[config.mk]
export PLATFORM = ihp-sg13g2
export DESIGN_NAME = canvas_write_ctrl
export DESIGN_NICKNAME = d
export VERILOG_FILES = /design/src/rtl/canvas_pkg.sv /design/src/rtl/stamp_bounds.sv /design/src/rtl/canvas_write_ctrl.sv
export SDC_FILE = /design/constraint.sdc
export NUM_CORES = 1
export LEC_CHECK = 0
export ABC_AREA = 1
export BUFFER_PORTS_ARGS = -buffer_cell sg13g2_buf_4
export CORE_ASPECT_RATIO = 2
export CORE_MARGIN = 25
export CORE_UTILIZATION = 55
export CTS_CLUSTER_SIZE = 4
export DETAILED_ROUTE_END_ITERATION = 8
export PLACE_DENSITY = 0.8
export SYNTH_ARGS = -nofsm -noshare
export SYNTH_HDL_FRONTEND = slang
export SYNTH_SLANG_ARGS = --single-unit
[constraint.sdc]
create_clock -name clk_in -period 2.19 [get_ports clk_in]
set_input_delay 0.3285 -clock clk_in [delete_from_list [all_inputs] [get_ports clk_in]]
set_output_delay 0.3285 -clock clk_in [all_outputs]
set_load 0.005 [all_outputs]
[src/rtl/canvas_pkg.sv]
// Shared constants and FSM state type for the canvas frame-buffer write scheduler.
package canvas_pkg;

  localparam int unsigned DEF_H_PIXELS = 320;
  localparam int unsigned DEF_V_PIXELS = 180;
  localparam int unsigned DEF_ADDR_W   = 16;
  localparam int unsigned DEF_COLOR_W  = 4;

  typedef enum logic [1:0] {
    StIdle,
    StSetup,
    StStamp,
    StClear
  } state_e;

endpackage

[src/rtl/stamp_bounds.sv]
// Clips a square brush of half-width r centred on (x, y) to the canvas edges.
module stamp_bounds #(
  parameter int unsigned H_PIXELS = 320,
  parameter int unsigned V_PIXELS = 180
) (
  input  logic [9:0] x_i,
  input  logic [8:0] y_i,
  input  logic [2:0] r_i,
  output logic [9:0] x_lo_o,
  output logic [9:0] x_hi_o,
  output logic [8:0] y_lo_o,
  output logic [8:0] y_hi_o,
  output logic       out_of_range_o
);

  logic [10:0] x_sum;
  logic [9:0]  y_sum;

  always_comb begin
    // One extra bit so x+r / y+r cannot wrap before clipping.
    x_sum  = {1'b0, x_i} + {8'b0, r_i};
    y_sum  = {1'b0, y_i} + {7'b0, r_i};
    x_lo_o = (x_i >= {7'b0, r_i}) ? (x_i - {7'b0, r_i}) : '0;
    y_lo_o = (y_i >= {6'b0, r_i}) ? (y_i - {6'b0, r_i}) : '0;
    x_hi_o = (x_sum > 11'(H_PIXELS - 1)) ? 10'(H_PIXELS - 1) : x_sum[9:0];
    y_hi_o = (y_sum > 10'(V_PIXELS - 1)) ? 9'(V_PIXELS - 1) : y_sum[8:0];
    out_of_range_o = (x_i >= 10'(H_PIXELS)) || (y_i >= 9'(V_PIXELS));
  end

endmodule

[src/rtl/canvas_write_ctrl.sv]
// Arbitrates canvas clear and brush stamp requests onto a single one-pixel-per-cycle
// frame-buffer write port. Clear wins in IDLE; neither preempts the other.
module canvas_write_ctrl
  import canvas_pkg::*;
#(
  parameter int unsigned H_PIXELS = DEF_H_PIXELS,
  parameter int unsigned V_PIXELS = DEF_V_PIXELS,
  parameter int unsigned ADDR_W   = DEF_ADDR_W,
  parameter int unsigned COLOR_W  = DEF_COLOR_W
) (
  input  logic               clk_in,
  input  logic               rst_in,
  input  logic [9:0]         x_in,
  input  logic [8:0]         y_in,
  input  logic [COLOR_W-1:0] color_in,
  input  logic [2:0]         sw_in,
  input  logic               pen_in,
  input  logic               nf_in,
  input  logic               clear_in,
  input  logic [COLOR_W-1:0] bg_color_in,
  output logic               wr_en_out,
  output logic [ADDR_W-1:0]  wr_addr_out,
  output logic [COLOR_W-1:0] wr_data_out,
  output logic               busy_out,
  output logic               stamp_done_out,
  output logic               clear_done_out
);

  localparam logic [ADDR_W-1:0] LastAddr = ADDR_W'(H_PIXELS * V_PIXELS - 1);
  localparam logic [ADDR_W-1:0] RowStep  = ADDR_W'(H_PIXELS);

  state_e state_q, state_d;

  logic               stamp_pend_q, stamp_pend_d;
  logic               clear_pend_q, clear_pend_d;
  logic [9:0]         lx_q, lx_d;
  logic [8:0]         ly_q, ly_d;
  logic [2:0]         lr_q, lr_d;
  logic [COLOR_W-1:0] lcol_q, lcol_d;
  logic [COLOR_W-1:0] bg_q, bg_d;

  logic [9:0]         x_lo_q, x_lo_d;
  logic [9:0]         x_hi_q, x_hi_d;
  logic [8:0]         y_hi_q, y_hi_d;
  logic [9:0]         cur_x_q, cur_x_d;
  logic [8:0]         cur_y_q, cur_y_d;
  logic [ADDR_W-1:0]  row_base_q, row_base_d;
  logic [COLOR_W-1:0] scol_q, scol_d;
  logic [ADDR_W-1:0]  cnt_q, cnt_d;

  logic               wr_en_q, wr_en_d;
  logic [ADDR_W-1:0]  wr_addr_q, wr_addr_d;
  logic [COLOR_W-1:0] wr_data_q, wr_data_d;
  logic               busy_q, busy_d;
  logic               stamp_done_q, stamp_done_d;
  logic               clear_done_q, clear_done_d;

  logic [9:0] b_x_lo, b_x_hi;
  logic [8:0] b_y_lo, b_y_hi;
  logic       b_oor;

  stamp_bounds #(
    .H_PIXELS(H_PIXELS),
    .V_PIXELS(V_PIXELS)
  ) u_bounds (
    .x_i           (lx_q),
    .y_i           (ly_q),
    .r_i           (lr_q),
    .x_lo_o        (b_x_lo),
    .x_hi_o        (b_x_hi),
    .y_lo_o        (b_y_lo),
    .y_hi_o        (b_y_hi),
    .out_of_range_o(b_oor)
  );

  always_comb begin
    state_d      = state_q;
    stamp_pend_d = stamp_pend_q;
    clear_pend_d = clear_pend_q;
    lx_d         = lx_q;
    ly_d         = ly_q;
    lr_d         = lr_q;
    lcol_d       = lcol_q;
    bg_d         = bg_q;
    x_lo_d       = x_lo_q;
    x_hi_d       = x_hi_q;
    y_hi_d       = y_hi_q;
    cur_x_d      = cur_x_q;
    cur_y_d      = cur_y_q;
    row_base_d   = row_base_q;
    scol_d       = scol_q;
    cnt_d        = cnt_q;
    wr_en_d      = 1'b0;
    wr_addr_d    = wr_addr_q;
    wr_data_d    = wr_data_q;
    stamp_done_d = 1'b0;
    clear_done_d = 1'b0;

    if (nf_in && pen_in) begin
      stamp_pend_d = 1'b1;
      lx_d         = x_in;
      ly_d         = y_in;
      lr_d         = sw_in;
      lcol_d       = color_in;
    end
    // A clear request during a running clear merges into it.
    if (clear_in && (state_q != StClear)) begin
      clear_pend_d = 1'b1;
      bg_d         = bg_color_in;
    end

    unique case (state_q)
      StIdle: begin
        // Uses the _d flags so a request arriving this edge is taken immediately.
        if (clear_pend_d) begin
          clear_pend_d = 1'b0;
          cnt_d        = '0;
          state_d      = StClear;
        end else if (stamp_pend_d) begin
          stamp_pend_d = 1'b0;
          state_d      = StSetup;
        end
      end
      StSetup: begin
        if (b_oor) begin
          state_d = StIdle;
        end else begin
          x_lo_d     = b_x_lo;
          x_hi_d     = b_x_hi;
          y_hi_d     = b_y_hi;
          cur_x_d    = b_x_lo;
          cur_y_d    = b_y_lo;
          row_base_d = ADDR_W'(b_y_lo) * RowStep;
          scol_d     = lcol_q;
          state_d    = StStamp;
        end
      end
      StStamp: begin
        wr_en_d   = 1'b1;
        wr_addr_d = row_base_q + ADDR_W'(cur_x_q);
        wr_data_d = scol_q;
        if (cur_x_q == x_hi_q) begin
          cur_x_d    = x_lo_q;
          cur_y_d    = cur_y_q + 9'd1;
          row_base_d = row_base_q + RowStep;
          if (cur_y_q == y_hi_q) begin
            stamp_done_d = 1'b1;
            state_d      = StIdle;
          end
        end else begin
          cur_x_d = cur_x_q + 10'd1;
        end
      end
      StClear: begin
        wr_en_d   = 1'b1;
        wr_addr_d = cnt_q;
        wr_data_d = bg_q;
        cnt_d     = cnt_q + ADDR_W'(1);
        if (cnt_q == LastAddr) begin
          clear_done_d = 1'b1;
          state_d      = StIdle;
        end
      end
      default: state_d = StIdle;
    endcase

    // Busy also covers the registered final write after the FSM has returned to IDLE.
    busy_d = (state_d != StIdle) || wr_en_d;
  end

  always_ff @(posedge clk_in or negedge rst_in) begin
    if (!rst_in) begin
      state_q      <= StIdle;
      stamp_pend_q <= 1'b0;
      clear_pend_q <= 1'b0;
      lx_q         <= '0;
      ly_q         <= '0;
      lr_q         <= '0;
      lcol_q       <= '0;
      bg_q         <= '0;
      x_lo_q       <= '0;
      x_hi_q       <= '0;
      y_hi_q       <= '0;
      cur_x_q      <= '0;
      cur_y_q      <= '0;
      row_base_q   <= '0;
      scol_q       <= '0;
      cnt_q        <= '0;
      wr_en_q      <= 1'b0;
      wr_addr_q    <= '0;
      wr_data_q    <= '0;
      busy_q       <= 1'b0;
      stamp_done_q <= 1'b0;
      clear_done_q <= 1'b0;
    end else begin
      state_q      <= state_d;
      stamp_pend_q <= stamp_pend_d;
      clear_pend_q <= clear_pend_d;
      lx_q         <= lx_d;
      ly_q         <= ly_d;
      lr_q         <= lr_d;
      lcol_q       <= lcol_d;
      bg_q         <= bg_d;
      x_lo_q       <= x_lo_d;
      x_hi_q       <= x_hi_d;
      y_hi_q       <= y_hi_d;
      cur_x_q      <= cur_x_d;
      cur_y_q      <= cur_y_d;
      row_base_q   <= row_base_d;
      scol_q       <= scol_d;
      cnt_q        <= cnt_d;
      wr_en_q      <= wr_en_d;
      wr_addr_q    <= wr_addr_d;
      wr_data_q    <= wr_data_d;
      busy_q       <= busy_d;
      stamp_done_q <= stamp_done_d;
      clear_done_q <= clear_done_d;
    end
  end

  assign wr_en_out      = wr_en_q;
  assign wr_addr_out    = wr_addr_q;
  assign wr_data_out    = wr_data_q;
  assign busy_out       = busy_q;
  assign stamp_done_out = stamp_done_q;
  assign clear_done_out = clear_done_q;

endmodule
# After elaboration in Yosys (flattened, before gate mapping)
# Index checks and enable logic that the tools add are counted.
dict set report totals {
  register_bits 142
  latch_bits 0
  ramBits 0
  rom_bits 0
  inputBits 35
  out_inout_bits 24
  n_memories 0
}
dict set report op_classes {
  addsub 9
  n_mul 1
  div 0
  order_cmp 6
  eq_ne 10
  shift 0
  muxes 35
  bitwise_logic 1
  reduce_logical 14
}
# op count
set op_table {}
lappend op_table {{$pmux 16 s2} 3}
lappend op_table {{$mux 16} 3}
lappend op_table {{$mux 10} 4}
lappend op_table {{$mux 9} 4}
lappend op_table {{$pmux 10 s2} 1}
lappend op_table {{$pmux 9 s2} 1}
lappend op_table {{$add 16x1->16 const B} 1}
lappend op_table {{$add 16x10->16} 1}
lappend op_table {{$add 16x9->16 const B} 1}
lappend op_table {{$eq 16x16->1 const B} 1}
lappend op_table {{$mux 2} 6}
lappend op_table {{$add 10x3->11} 1}
lappend op_table {{$gt 11x9->1 const B} 1}
lappend op_table {{$mux 1} 11}
lappend op_table {{$add 10x1->10 const B} 1}
lappend op_table {{$add 9x3->10} 1}
lappend op_table {{$eq 10x10->1} 1}
lappend op_table {{$ge 10x3->1} 1}
lappend op_table {{$ge 10x9->1 const B} 1}
lappend op_table {{$gt 10x8->1 const B} 1}
lappend op_table {{$mul 9x3->10 const B} 1}
lappend op_table {{$sub 10x3->10} 1}
lappend op_table {{$add 9x1->9 const B} 1}
lappend op_table {{$eq 9x9->1} 1}
lappend op_table {{other kinds (16)} 27}

# Logic depth before layout (Yosys ltp)
# Gate-level depths: netlist of run 1.
dict set report logic_depth {
  depth_word 7
  mapped_depth 29
  depth_no_buf 29
}

# Hierarchy
# A second synthesis of run 1 with hierarchy kept.
dict set report unflattened {
  hier_cells 903
  area_unflattened_um2 13583.3
}
# module instances cells_per_inst area_per_inst_um2 seq_area_each_um2
set by_module_without_submodules {}
lappend by_module_without_submodules {canvas_write_ctrl 1 744 12200.8 6662.5}
lappend by_module_without_submodules {stamp_bounds 1 159 1382.5 0.0}

# Worst setup path before layout of run 1
# Ideal clock, no wire load.
dict set report synth_path {
  path_kind {reg-to-reg}
  from {register lr_q[1]}
  to {register row_base_q[15]}
  setup_time_ps 121
  arrival_time_ps 1852
  setup_slack_ps 217
  path_stages_with_launch 23
  cell_sequence {dfrbpq_1 buf_8 xnor2_1 nand2_2 nand2_2 nand2_2 nand3_1 nor3_2 nand2_1 nor2b_2 nor2_2 o21ai_1 xor2_1 nand2_2 nand2_2 nand2_2 nand2_2 nand2_2 nand2_2 nand2_2 nand3_1 nand3_1 a21oi_2}
}
dict set report synth_between {
  elab_chain_cells 5
  word_cells_on_any_way 6
  cone_classes {add/sub: 1; mul: 1; order compare: 1; mux: 3}
}
# item line
set synth_rtl {}
lappend synth_rtl {{start, declared} canvas_write_ctrl.sv:38} ;# logic [2:0] lr_q, lr_d;
lappend synth_rtl {{start signal, assigned} canvas_write_ctrl.sv:201} ;# lr_q <= lr_d;
lappend synth_rtl {{$sub 9x3->9 / $ge 9x3->1 (equally long branches)} stamp_bounds.sv:24} ;# y_lo_o = (y_i >= {6'b0, r_i}) ? (y_i - {6'b0, r_i}) : '0;
lappend synth_rtl {{$mux 9 (*)} stamp_bounds.sv:24}
lappend synth_rtl {{$mul 9x3->10 (*)} canvas_write_ctrl.sv:133} ;# row_base_d = ADDR_W'(b_y_lo) * RowStep;
lappend synth_rtl {{$mux 16 (*)} canvas_write_ctrl.sv:125} ;# if (b_oor) begin
lappend synth_rtl {{$pmux 16 s2 (*)} canvas_write_ctrl.sv:112} ;# unique case (state_q)
lappend synth_rtl {{end signal, assigned} canvas_write_ctrl.sv:209} ;# row_base_q <= row_base_d;
lappend synth_rtl {{end, declared} canvas_write_ctrl.sv:47} ;# logic [ADDR_W-1:0] row_base_q, row_base_d;
# Every way passes the cells marked *; elsewhere a longest branch is shown, timed or not. The select of a mux whose other input is x is not followed.
# A chain may end at the register's enable or synchronous reset.

# Worst setup path in the final report of run 1
dict set report layout_path {
  from {register ly_q[1]}
  to {register row_base_q[15]}
}
dict set report layout_between {
  elab_chain_cells 5
  word_cells_on_any_way 10
  cone_classes {add/sub: 1; mul: 1; order compare: 2; eq/ne: 1; mux: 3; reduce/logical: 2}
}
# item line
set layout_rtl {}
lappend layout_rtl {{start, declared} canvas_write_ctrl.sv:37} ;# logic [8:0] ly_q, ly_d;
lappend layout_rtl {{start signal, assigned} canvas_write_ctrl.sv:200} ;# ly_q <= ly_d;
lappend layout_rtl {{$sub 9x3->9 / $ge 9x3->1 (equally long branches)} stamp_bounds.sv:24}
lappend layout_rtl {{$mux 9} stamp_bounds.sv:24}
lappend layout_rtl {{$mul 9x3->10} canvas_write_ctrl.sv:133}
lappend layout_rtl {{$mux 16} canvas_write_ctrl.sv:125}
lappend layout_rtl {{$pmux 16 s2} canvas_write_ctrl.sv:112}
# Several ways; a longest one is shown, not always the timed one. The select of a mux whose other input is x is not followed.

==> results.py, run 1 <==
metrics = {
    "floorplan": {
        "fp-row-count": 58,
        "ios": 59,
        "taps": 0,
        "die_h_microns": 271,
        "die-area_sq_um": 43500,
        "start_util_pct": 55.8,
        "die_w_microns": 161,
        "coreArea_sq_um": 24100,
    },
    "clocking": {
        "clock-sinks": 134,
        "cts_hold_buf": 0,
        "numCtsBuffers": 49,
        "clockBufferDepth": 3,
        "cts_htree_levels": 5,
        "cts_tree": "built",
        "clk_latency_ns": 0.37,
        "cts_root_buf": "buf_8",
        "cts.clk_slew.worst_paths_ns": 0.02,
    },
    "power_and_ir_drop": {
        "finalPower_mw": 7.19,
        "p_sw_share_pct": 19.2,
        "p_per_area_nw_per_um2": 440,
        "combPwrFrac_pct": 10.6,
        "p_leak_nw": 600,
        "switching_power_mw": 1.38,
        "power_frac_clock_pct": 42.6,
        "p_int_mw": 5.81,
        "seqPwrFrac_pct": 46.8,
        "ir_drop_v": 0.00801,
    },
    "detailed_routing": {
        "drt_iter0_markers": 520,
        "drc_errors": 0,
        "wl_per_cell_microns": 23.6,
        "num_vias": 6762,
        "drt-total-wl_microns": 26200,
        "vias_per_cell": 6.09,
        "drt_first_pass_iters": 5,
        "ant_nets": 0,
    },
    "min_path": {
        "hold_class": "primary input to flop",
        "hold_start": "x_in[7]",
    },
    "synth": {
        "avgSynthCellArea_sq_um": 14.4,
        "ys_ff_latch": 134,
        "netlist_area_sq_um": 13500,
        "syn-num-nets": 968,
        "yosys_warnings": 1,
        "syn_inst": 933,
        "synth_comb_area_leader": "simple AND/OR/NAND/NOR gates",
        "muxShareOfSynthArea_pct": 2.02,
        "synthXorXnorAreaFrac_pct": 4.64,
        "synth_simple_gate_area_share_pct": 21.7,
        "yosysTopAreaCell": "dfrbpq_1",
        "synth_cell_types": 32,
        "synth_top_area_share_pct": 48.8,
        "synthTopCellsByArea": "dfrbpq_1 49%, nand2_1 6.6%, nor2_1 6.3%",
        "synth-compound-area-share_pct": 14.3,
        "ys_seq_area_share_pct": 48.8,
        "synthFlopType": "dfrbpq_1",
    },
    "timing": {
        "period_share_pct": 96.4,
        "fin_skew_ns": 0.0154,
        "maxSlewViolCount": 0,
        "fin_crit_ns": 2.11,
        "fmax_mhz": 474,
        "tightest_slew_ns": 0.297,
        "slew_headroom_pct": 88.1,
        "rsz0062_at_grt": "yes",
        "fanout_violations": 1,
        "hold_viol_final": 0,
        "setup_viol": 0,
        "timing.final.ws_setup_ns": 0.0787,
    },
    "critical_path": {
        "start_kind": "flop",
        "crit_start": "ly_q[1]$_DFFE_PN0P_",
        "crit_top_cell": "nand2_2",
        "path_cells": "xnor2_1, nand2_2, nand2_2, nand2_2, nand3_1, nor3_2, nand3_1, buf_2, nand2_1, nor2_2, a21oi_2, xnor2_1, nand2_2, nand2_2, nand2_2, nand2_2, nand2_2, nand3_1, nand3_1, a21oi_2",
        "rr_startpoint": "ly_q[1]$_DFFE_PN0P_",
        "crit_fanout": 5,
        "cp_slowest_cell": "dfrbpq_1",
        "crit_arrival_ns": 2.35,
        "max_stage_delay_ns": 0.20,
        "criticalPathCategory": "flop to flop",
        "required_ns": 2.43,
        "crit_path_end_kind": "flop",
    },
    "finish": {
        "nFillCells": 1174,
        "final_nets": 1141,
        "insertedDiodeCount": 0,
        "multiInputGateArea_sq_um": 5810,
        "final_cells": 1110,
        "finalInstanceArea_sq_um": 16300,
        "fin_util_pct": 67.8,
        "seq_area_sq_um": 6570,
        "drive_above_1_share_pct": 15.3,
        "layout_common_cells": "142 x inv_1, 131 x dfrbpq_1, 118 x nand2_1, 106 x nor2_1, 93 x buf_1",
        "final_common_cell": "inv_1",
        "area_growth_pct": 21.4,
    },
    "job": {
        "drv_cap": 0,
    },
    "placed_design": {
        "dp.cells": 1028,
        "dp_slack_ns": -0.0139,
        "io_buffers": 58,
        "hpwl_microns": 19700,
        "routabilityCongestion": 0.491,
        "placed_cell_area_sq_um": 14500,
    },
    "status": {
        "outcome": "complete, but fails checks",
        "violations": "fanout limit",
    },
    "grt": {
        "antenna_found_initial": 0,
        "grt_pass1_wl_microns": 40600,
        "grt_max_degree": 17,
        "grt-ovfl-total": 0,
        "grtUsageTotal_pct": 8.16,
        "grt_pass1_vias": 6215,
    },
}
synthesized netlist by cell type (all sizes together) (4+ instances only):
library cell and instances:
inv 145, dfrbpq 134, nand2 134, nor2 123
o21ai 85, a21oi 67, nand3 45, a22oi 43
buf 37, xnor2 28, nor3 23, mux2 15
xor2 15, nor2b 10, nand2b 5, nor4 5
a21o 4, nand3b 4, nand4 4, or2 4
registers in the layout, summed over array words and instances (netlist names), 8 cells and up:
signal,count
cur_y_q,9
wr_addr_out,16
lx_q,10
cur_x_q,10
cnt_q,16
x_lo_q,10
ly_q,9
row_base_q,10
x_hi_q,9
y_hi_q,8
critical path, delay by kind of cell (launching register included):
kind	cells	cell delay, ns
XOR/XNOR	2	0.28
flip-flops	1	0.20
buffers and inverters	1	0.13
AO/OA/AOI/OAI	2	0.16
AND/OR/NAND/NOR	15	1.20
stage by stage:
| stage | hold WS (ns) | TNS, ns |
|---|---|---|
| after global placement | 0.266 | 0 |
| final | 0.134 | 0 |
| after floorplan | 0.235 | 0 |
| after detailed placement | 0.269 | -0.0185 |
| after CTS | 0.119 | 0 |
| after global routing | 0.0831 | -0.226 |
layer usage:
layer   global-route usage (%)  wire [microns]  share of wire [%]  vias up
Metal5                       0               6              0.023        -
Metal2                    23.5           14800                 56     2956
Metal3                    10.2            9200                 35      303
Metal1                       -               -                  -     3499
Metal4                   0.635            2230                8.5        4
cell families (layout without fill, tap and decap cells):
group / Yosys count / count (layout)
compound gates: 200 / 200
xor+xnor: 43 / 43
buf+inv: 182 / 359
flops: 134 / 134
mux: 15 / 15
simple gates: 359 / 359
layout make-up:
cell class	instances	area share [%]
Timing Repair Buffer	159	9.83
Multi-Input combinational cell	617	35.6
Clock buffer	49	9.21
Inverter	145	4.93
Sequential cell	134	40.2
Clock inverter	6	0.200
power groups by stage:
stage / sequential (mW) / combinational, mW / clock [mW]
2_1_floorplan: 3.38 / 0.478 / 0
3_3_place_gp: 3.38 / 0.634 / 0
3_5_place_dp: 3.39 / 0.644 / 0
4_1_cts: 3.36 / 0.652 / 3.08
5_1_grt: 3.37 / 0.831 / 3.21
6_report: 3.36 / 0.760 / 3.06
worst paths after layout:
check | end | slack (ns) | cells past startpoint
max in group asynchronous | bg_q[3]$_DFFE_PN0P_ | 1.33 | 4
min | lx_q[7]$_DFFE_PN0P_ | 0.13 | 3
min in group asynchronous | wr_addr_out[12]$_DFFE_PN0P_ | 0.18 | 1
max reg2reg | row_base_q[15]$_DFFE_PN0P_ | 0.08 | 20
min reg2reg | wr_en_out$_DFF_PN0_ | 0.28 | 0
max | row_base_q[15]$_DFFE_PN0P_ | 0.08 | 20
repair_timing:
action                     4_1_cts  5_1_grt
setup buffers                    0       27
pin swaps                        0       13
gates resized for setup          2       22
setup endpoints to repair        3       20
No activity file was read; power rests on OpenSTA's default activity.
==> run 2: changes to the inputs <==
--- a/config.mk
+++ b/config.mk
@@ -9,10 +9,11 @@
 export BUFFER_PORTS_ARGS = -buffer_cell sg13g2_buf_4
 export CORE_ASPECT_RATIO = 2
 export CORE_MARGIN = 25
-export CORE_UTILIZATION = 55
+export CORE_UTILIZATION = 35
 export CTS_CLUSTER_SIZE = 4
 export DETAILED_ROUTE_END_ITERATION = 8
-export PLACE_DENSITY = 0.8
+export PLACE_DENSITY = 0.56
 export SYNTH_ARGS = -nofsm -noshare
 export SYNTH_HDL_FRONTEND = slang
+export SYNTH_HIERARCHICAL = 1
 export SYNTH_SLANG_ARGS = --single-unit
==> results.py, run 2 <==
metrics = {
    "critical_path": {
        "criticalPathCategory": "flop to flop",
        "ff2ff_path_depth": 24,
        "crit_top_cell": "nand2_2",
        "cp_slowest_cell": "dfrbpq_2",
        "max_stage_delay_ns": 0.19,
        "path_cells": "xnor2_1, nand2_1, o21ai_1, nand2_1, nand3_1, nor2_2, nand2_2, nor2_2, nand2_2, o21ai_1, nor2b_1, xor2_1, nand2_1, o21ai_1, nand2_1, nand2_2, nand2_2, nand2_2, nand2_2, nand2_2, buf_1, o21ai_1, nand2b_1, a22oi_1",
        "cp.depth": 24,
        "crit_family": "simple AND/OR/NAND/NOR gates",
        "crit_path_end_kind": "flop",
        "crit_buf_inv": 1,
        "crit_arrival_ns": 2.40,
        "start_kind": "flop",
        "crit_fanout": 5,
        "required_ns": 2.43,
    },
    "clocking": {
        "numCtsBuffers": 49,
        "cts.clk_slew.worst_paths_ns": 0.02,
        "cts_tree": "built",
        "cts_root_buf": "buf_8",
        "clockBufferDepth": 3,
        "clock-sinks": 136,
        "cts_htree_levels": 5,
        "clk_latency_ns": 0.37,
    },
    "synth": {
        "synthFlopType": "dfrbpq_1",
        "synth_top_area_share_pct": 49.0,
        "ys_ff_latch": 136,
        "synthTopCellsByArea": "dfrbpq_1 49%, nand2_1 8.2%, o21ai_1 6.3%",
        "synth_common_cells": "153 x nand2_1, 136 x dfrbpq_1, 116 x inv_1",
        "yosys_warnings": 4,
        "netlist_area_sq_um": 13600,
        "ys_seq_area_share_pct": 49.0,
        "yosysMostFrequentCell": "nand2_1",
        "syn_inst": 903,
        "yosysTopAreaCell": "dfrbpq_1",
        "avgSynthCellArea_sq_um": 15.0,
        "synth_cell_types": 29,
    },
    "finish": {
        "final_common_cell": "nand2_1",
        "insertedDiodeCount": 0,
        "drive_above_1_share_pct": 13.8,
        "layout_common_cells": "146 x nand2_1, 135 x dfrbpq_1, 124 x inv_1, 94 x o21ai_1, 94 x buf_1",
        "area_growth_pct": 22.3,
        "seq_area_sq_um": 6660,
        "final_cells": 1095,
        "nFillCells": 2387,
        "multiInputGateArea_sq_um": 6080,
        "final_nets": 1124,
    },
    "detailed_routing": {
        "drt_first_pass_iters": 4,
        "wl_metal4_microns": 837,
        "ant_nets": 0,
        "num_vias": 6389,
        "wl_metal2_microns": 15900,
        "wl_metal3_microns": 10100,
        "maxUsedRoutingLayer": "Metal4",
        "drt_iter0_markers": 338,
        "drc_errors": 0,
        "drt-total-wl_microns": 26900,
        "vias_per_cell": 5.83,
        "wl_per_cell_microns": 24.5,
    },
    "placed_design": {
        "dp.cells": 1021,
        "routabilityCongestion": 0.475,
        "io_buffers": 58,
        "dp_slack_ns": -0.0349,
        "hpwl_microns": 21300,
    },
    "timing": {
        "fanout_violations": 1,
        "hold_viol_final": 0,
        "tns_ns": 0,
        "fmax_mhz": 462,
        "timing.final.ws_setup_ns": 0.0272,
        "fin_skew_ns": 0.00893,
        "fin_crit_ns": 2.16,
        "setup_viol": 0,
        "slew_headroom_pct": 86.5,
        "rsz0062_at_grt": "yes",
        "period_share_pct": 98.8,
        "tightest_slew_ns": 0.339,
        "maxSlewViolCount": 0,
    },
    "power_and_ir_drop": {
        "finalPower_mw": 7.43,
        "ir_drop_v": 0.00544,
        "p_leak_nw": 1450,
        "p_per_area_nw_per_um2": 447,
    },
    "floorplan": {
        "fp-row-count": 73,
        "start_util_pct": 35.5,
        "coreArea_sq_um": 38300,
        "taps": 0,
        "ios": 59,
        "die_h_microns": 329,
        "die_w_microns": 189,
        "die-area_sq_um": 62200,
    },
    "grt": {
        "grtUsageTotal_pct": 5.88,
        "grt_pass1_wl_microns": 41800,
        "grt_pass1_vias": 6382,
        "antenna_found_initial": 0,
        "grt-ovfl-total": 0,
        "grt_max_degree": 17,
    },
    "status": {
        "violations": "fanout limit",
        "outcome": "complete, but fails checks",
    },
    "min_path": {
        "hold_class": "primary input to flop",
        "hold_depth": 3,
    },
    "job": {
        "drv_cap": 0,
    },
}
## run 2: cell types whose count changed after synthesis, sizes merged, moves of 6 or more
cell    change
a21oi      -21
a221oi      +7
a22oi      -14
buf         -6
inv        -27
mux2       +30
nand2      +27
nand2b     +10
nor2       -43
nor3        -7
o21ai       +9
## run 2: layout make-up
type	instances	area share, %
multi-input cells	617	36.6
flip-flops and latches	136	40.1
clock buffers	49	9.05
clock inverters	8	0.262
tie cells	2	0.0874
inverters	118	3.91
repair buffers	165	9.97
## run 2: worst min-delay path: stages
cell and delay (ns):
buf_4 0.06, nor2_1 0.06, a21oi_1 0.03
## run 2: repair_timing
action	4_1_cts	5_1_grt
hold buffers	0	0
resized for setup	1	13
setup buffers	3	14
endpoints found under the setup margin	1	5
pin swaps	1	14
## run 2: power by group
group / internal (mW) / switching, mW
clock network: 2.17 / 0.914
registers: 3.39 / 0.0403
logic: 0.402 / 0.508
total: 5.97 / 1.46
## run 2: final timing paths
path	start	endpoint	slack, ns
max	lr_q[1]$_DFFE_PN0P_	row_base_q[14]$_DFFE_PN0P_	0.03
min	color_in[3]	lcol_q[3]$_DFFE_PN0P_	0.15
max reg2reg	lr_q[1]$_DFFE_PN0P_	row_base_q[14]$_DFFE_PN0P_	0.03
min reg2reg	wr_addr_out[7]$_DFFE_PN0P_	wr_addr_out[7]$_DFFE_PN0P_	0.30
max in group asynchronous	rst_in	lx_q[1]$_DFFE_PN0P_	1.43
min in group asynchronous	rst_in	wr_addr_out[2]$_DFFE_PN0P_	0.33
## run 2: cells by family after synthesis
group                     synth area share, %
and+or+nand+nor                          20.2
AOI/OAI and AO/OA                        13.1
buffers and inverters                    6.47
DFF                                      49.0
xor gates and xnor gates                 5.13
muxes                                    6.01
other                                  0.0534
## run 2: metrics by stage
stage / hold slack (ns) / util [%] / area, sq um
after floorplan: 0.191 / - / 13600
after global routing: 0.112 / 43.4 / 16600
after detailed placement: 0.288 / 38.9 / 14900
after CTS: 0.120 / 43.0 / 16400
after global placement: 0.283 / 38.9 / 14900
final: 0.148 / 43.4 / 16600
## run 2: metal layers
layer	global-route usage, %	vias up
Metal1	-	3480
Metal2	16.7	2810
Metal3	7.74	99
Metal4	0.136	0
Metal5	0	-
==> run 3: changes to the inputs <==
--- a/config.mk
+++ b/config.mk
@@ -10,6 +10,7 @@
 export CORE_ASPECT_RATIO = 2
 export CORE_MARGIN = 25
 export CORE_UTILIZATION = 35
+export CTS_CLUSTER_DIAMETER = 30
 export CTS_CLUSTER_SIZE = 4
 export DETAILED_ROUTE_END_ITERATION = 8
 export PLACE_DENSITY = 0.56
==> constraint.sdc (replaced) <==
create_clock -name clk_in -period 2.19 [get_ports clk_in]
set_input_delay 0.219 -clock clk_in [delete_from_list [all_inputs] [get_ports clk_in]]
set_output_delay 0.219 -clock clk_in [all_outputs]
set_load 0.005 [all_outputs]
==> results.py, run 3 (synthesis results as in run 2) <==
metrics = {
    "status": {
        "outcome": "complete, but fails checks",
        "violations": "fanout limit",
    },
    "floorplan": {
        "die_h_microns": 329,
        "die-area_sq_um": 62200,
        "taps": 0,
        "fp-row-count": 73,
        "start_util_pct": 35.5,
        "die_w_microns": 189,
        "coreArea_sq_um": 38300,
        "ios": 59,
    },
    "timing": {
        "fanout_violations": 1,
        "hold_viol_final": 0,
        "fmax_mhz": 467,
        "period_share_pct": 97.8,
        "tightest_slew_ns": 0.365,
        "timing.final.ws_setup_ns": 0.0475,
        "rsz0062_at_grt": "yes",
        "maxSlewViolCount": 0,
        "setup_viol": 0,
        "fin_skew_ns": 0.0113,
        "fin_crit_ns": 2.14,
        "slew_headroom_pct": 85.4,
    },
    "min_path": {
        "hold_start": "color_in[0]",
        "min_to": "lcol_q[0]$_DFFE_PN0P_",
        "hold_class": "primary input to flop",
        "hold_depth": 3,
    },
    "finish": {
        "final_nets": 1123,
        "nFillCells": 2404,
        "fin_util_pct": 43.5,
        "final_cells": 1094,
        "final_common_cell": "nand2_1",
        "area_growth_pct": 22.5,
        "drive_above_1_share_pct": 13.3,
        "layout_common_cells": "145 x nand2_1, 135 x dfrbpq_1, 124 x inv_1, 94 x o21ai_1, 91 x buf_1",
        "insertedDiodeCount": 0,
    },
    "critical_path": {
        "crit_arrival_ns": 2.39,
        "crit_start": "lr_q[1]$_DFFE_PN0P_",
        "reg2reg_to": "row_base_q[15]$_DFFE_PN0P_",
        "ff2ff_path_depth": 23,
        "rr_startpoint": "lr_q[1]$_DFFE_PN0P_",
        "crit_fanout": 5,
        "crit_path_end_kind": "flop",
        "start_kind": "flop",
        "r2r_slack_ns": 0.05,
        "required_ns": 2.44,
        "criticalPathCategory": "flop to flop",
    },
    "grt": {
        "antenna_found_initial": 0,
        "grt_pass1_wl_microns": 41400,
        "grt_max_degree": 17,
        "grtUsageTotal_pct": 5.86,
        "grt_pass1_vias": 6305,
        "grt-ovfl-total": 0,
    },
    "clocking": {
        "cts_htree_levels": 5,
        "numCtsBuffers": 49,
        "clockBufferDepth": 3,
        "cts_root_buf": "buf_8",
        "clk_latency_ns": 0.37,
        "clock-sinks": 136,
        "cts.clk_slew.worst_paths_ns": 0.03,
        "cts_tree": "built",
    },
    "placed_design": {
        "dp_slack_ns": -0.0286,
        "hpwl_microns": 21100,
        "dp.cells": 1019,
        "io_buffers": 58,
        "routabilityCongestion": 0.477,
    },
    "detailed_routing": {
        "drc_errors": 0,
        "wl_per_cell_microns": 24.5,
        "wl_metal4_microns": 761,
        "maxUsedRoutingLayer": "Metal4",
        "num_vias": 6413,
        "wl_metal2_microns": 16000,
        "vias_per_cell": 5.86,
        "drt_iter0_markers": 401,
        "ant_nets": 0,
        "drt_first_pass_iters": 4,
        "drt-total-wl_microns": 26800,
        "wl_metal3_microns": 10100,
    },
    "power_and_ir_drop": {
        "p_leak_nw": 1440,
        "ir_drop_v": 0.0178,
        "p_per_area_nw_per_um2": 445,
    },
    "job": {
        "drv_cap": 0,
    },
}
run 3: cell types whose count changed in the layout (fill, tap and decap cells not counted), sizes merged:
cell         before  now
buf             214  206
dlygate4sd3       0    7
run 3: worst max-delay path: stages, from the launching register on:
cell and delay, ns:
dfrbpq_2 0.19, xnor2_1 0.11, nand2_1 0.06, o21ai_1 0.07, nand2_1 0.06, nand3_1 0.11
nor2_1 0.10, nand2_2 0.07, nor2_2 0.11, a22oi_1 0.10, buf_1 0.11, xor2_1 0.11
nand2_1 0.09, o21ai_1 0.14, nand2_1 0.09, nand2_2 0.06, nand2_2 0.05, nand2_2 0.05
nand2_2 0.05, nand2_2 0.04, nand2_2 0.06, nand3_1 0.05, nand3_1 0.07, a21oi_1 0.07
run 3: worst max-delay path by stage:
stage | end | slack (ns) | depth (start not counted)
after floorplan | row_base_q[15]$_DFFE_PN0P_ | 0.005 | 23
after global placement | row_base_q[15]$_DFFE_PN0P_ | -0.0001 | 25
after detailed placement | row_base_q[15]$_DFFE_PN0P_ | -0.03 | 25
after CTS | row_base_q[15]$_DFFE_PN0P_ | 0.002 | 24
after global routing | row_base_q[15]$_DFFE_PN0P_ | -0.16 | 24
final | row_base_q[15]$_DFFE_PN0P_ | 0.05 | 23
run 3: through the flow:
step	TNS [ns]	cell area, sq um	hold WS [ns]	power, mW
floorplan	0	13600	0.191	4.03
global placement	-0.000147	14900	0.283	4.27
detailed placement	-0.0286	14900	0.289	4.27
CTS	0	16400	0.0000826	7.39
global route	-0.295	16600	0.000648	7.69
finish	0	16600	0.0303	7.41
run 3: what timing repair did:
item / CTS / global route
endpoints found under the hold margin: 1 / 6
pin swaps: 1 / 10
endpoints found under the setup margin: 1 / 3
resized for setup: 1 / 12
hold buffers: 1 / 6
setup buffers: 1 / 10
run 3: area by class of cell:
type / count / area (sq um) / share of cell area (%)
multi-input combinational: 617 / 6080 / 36.5
inverter: 118 / 650 / 3.90
tie: 2 / 14.5 / 0.0872
clock inverter: 8 / 43.5 / 0.262
sequential: 136 / 6660 / 40.0
clock buffer: 49 / 1500 / 9.04
timing repair buffer: 164 / 1690 / 10.1
run 3: power by group:
part,total [mW],switching [mW],internal [mW]
logic,0.885,0.499,0.385
clock network,3.09,0.913,2.17
registers,3.44,0.0419,3.39
total,7.41,1.45,5.95
run 3: layer usage:
metal	GRT usage [%]	vias to the layer above
Metal1	-	3485
Metal2	16.6	2803
Metal3	7.82	125
Metal4	0.0286	0
Metal5	0	-
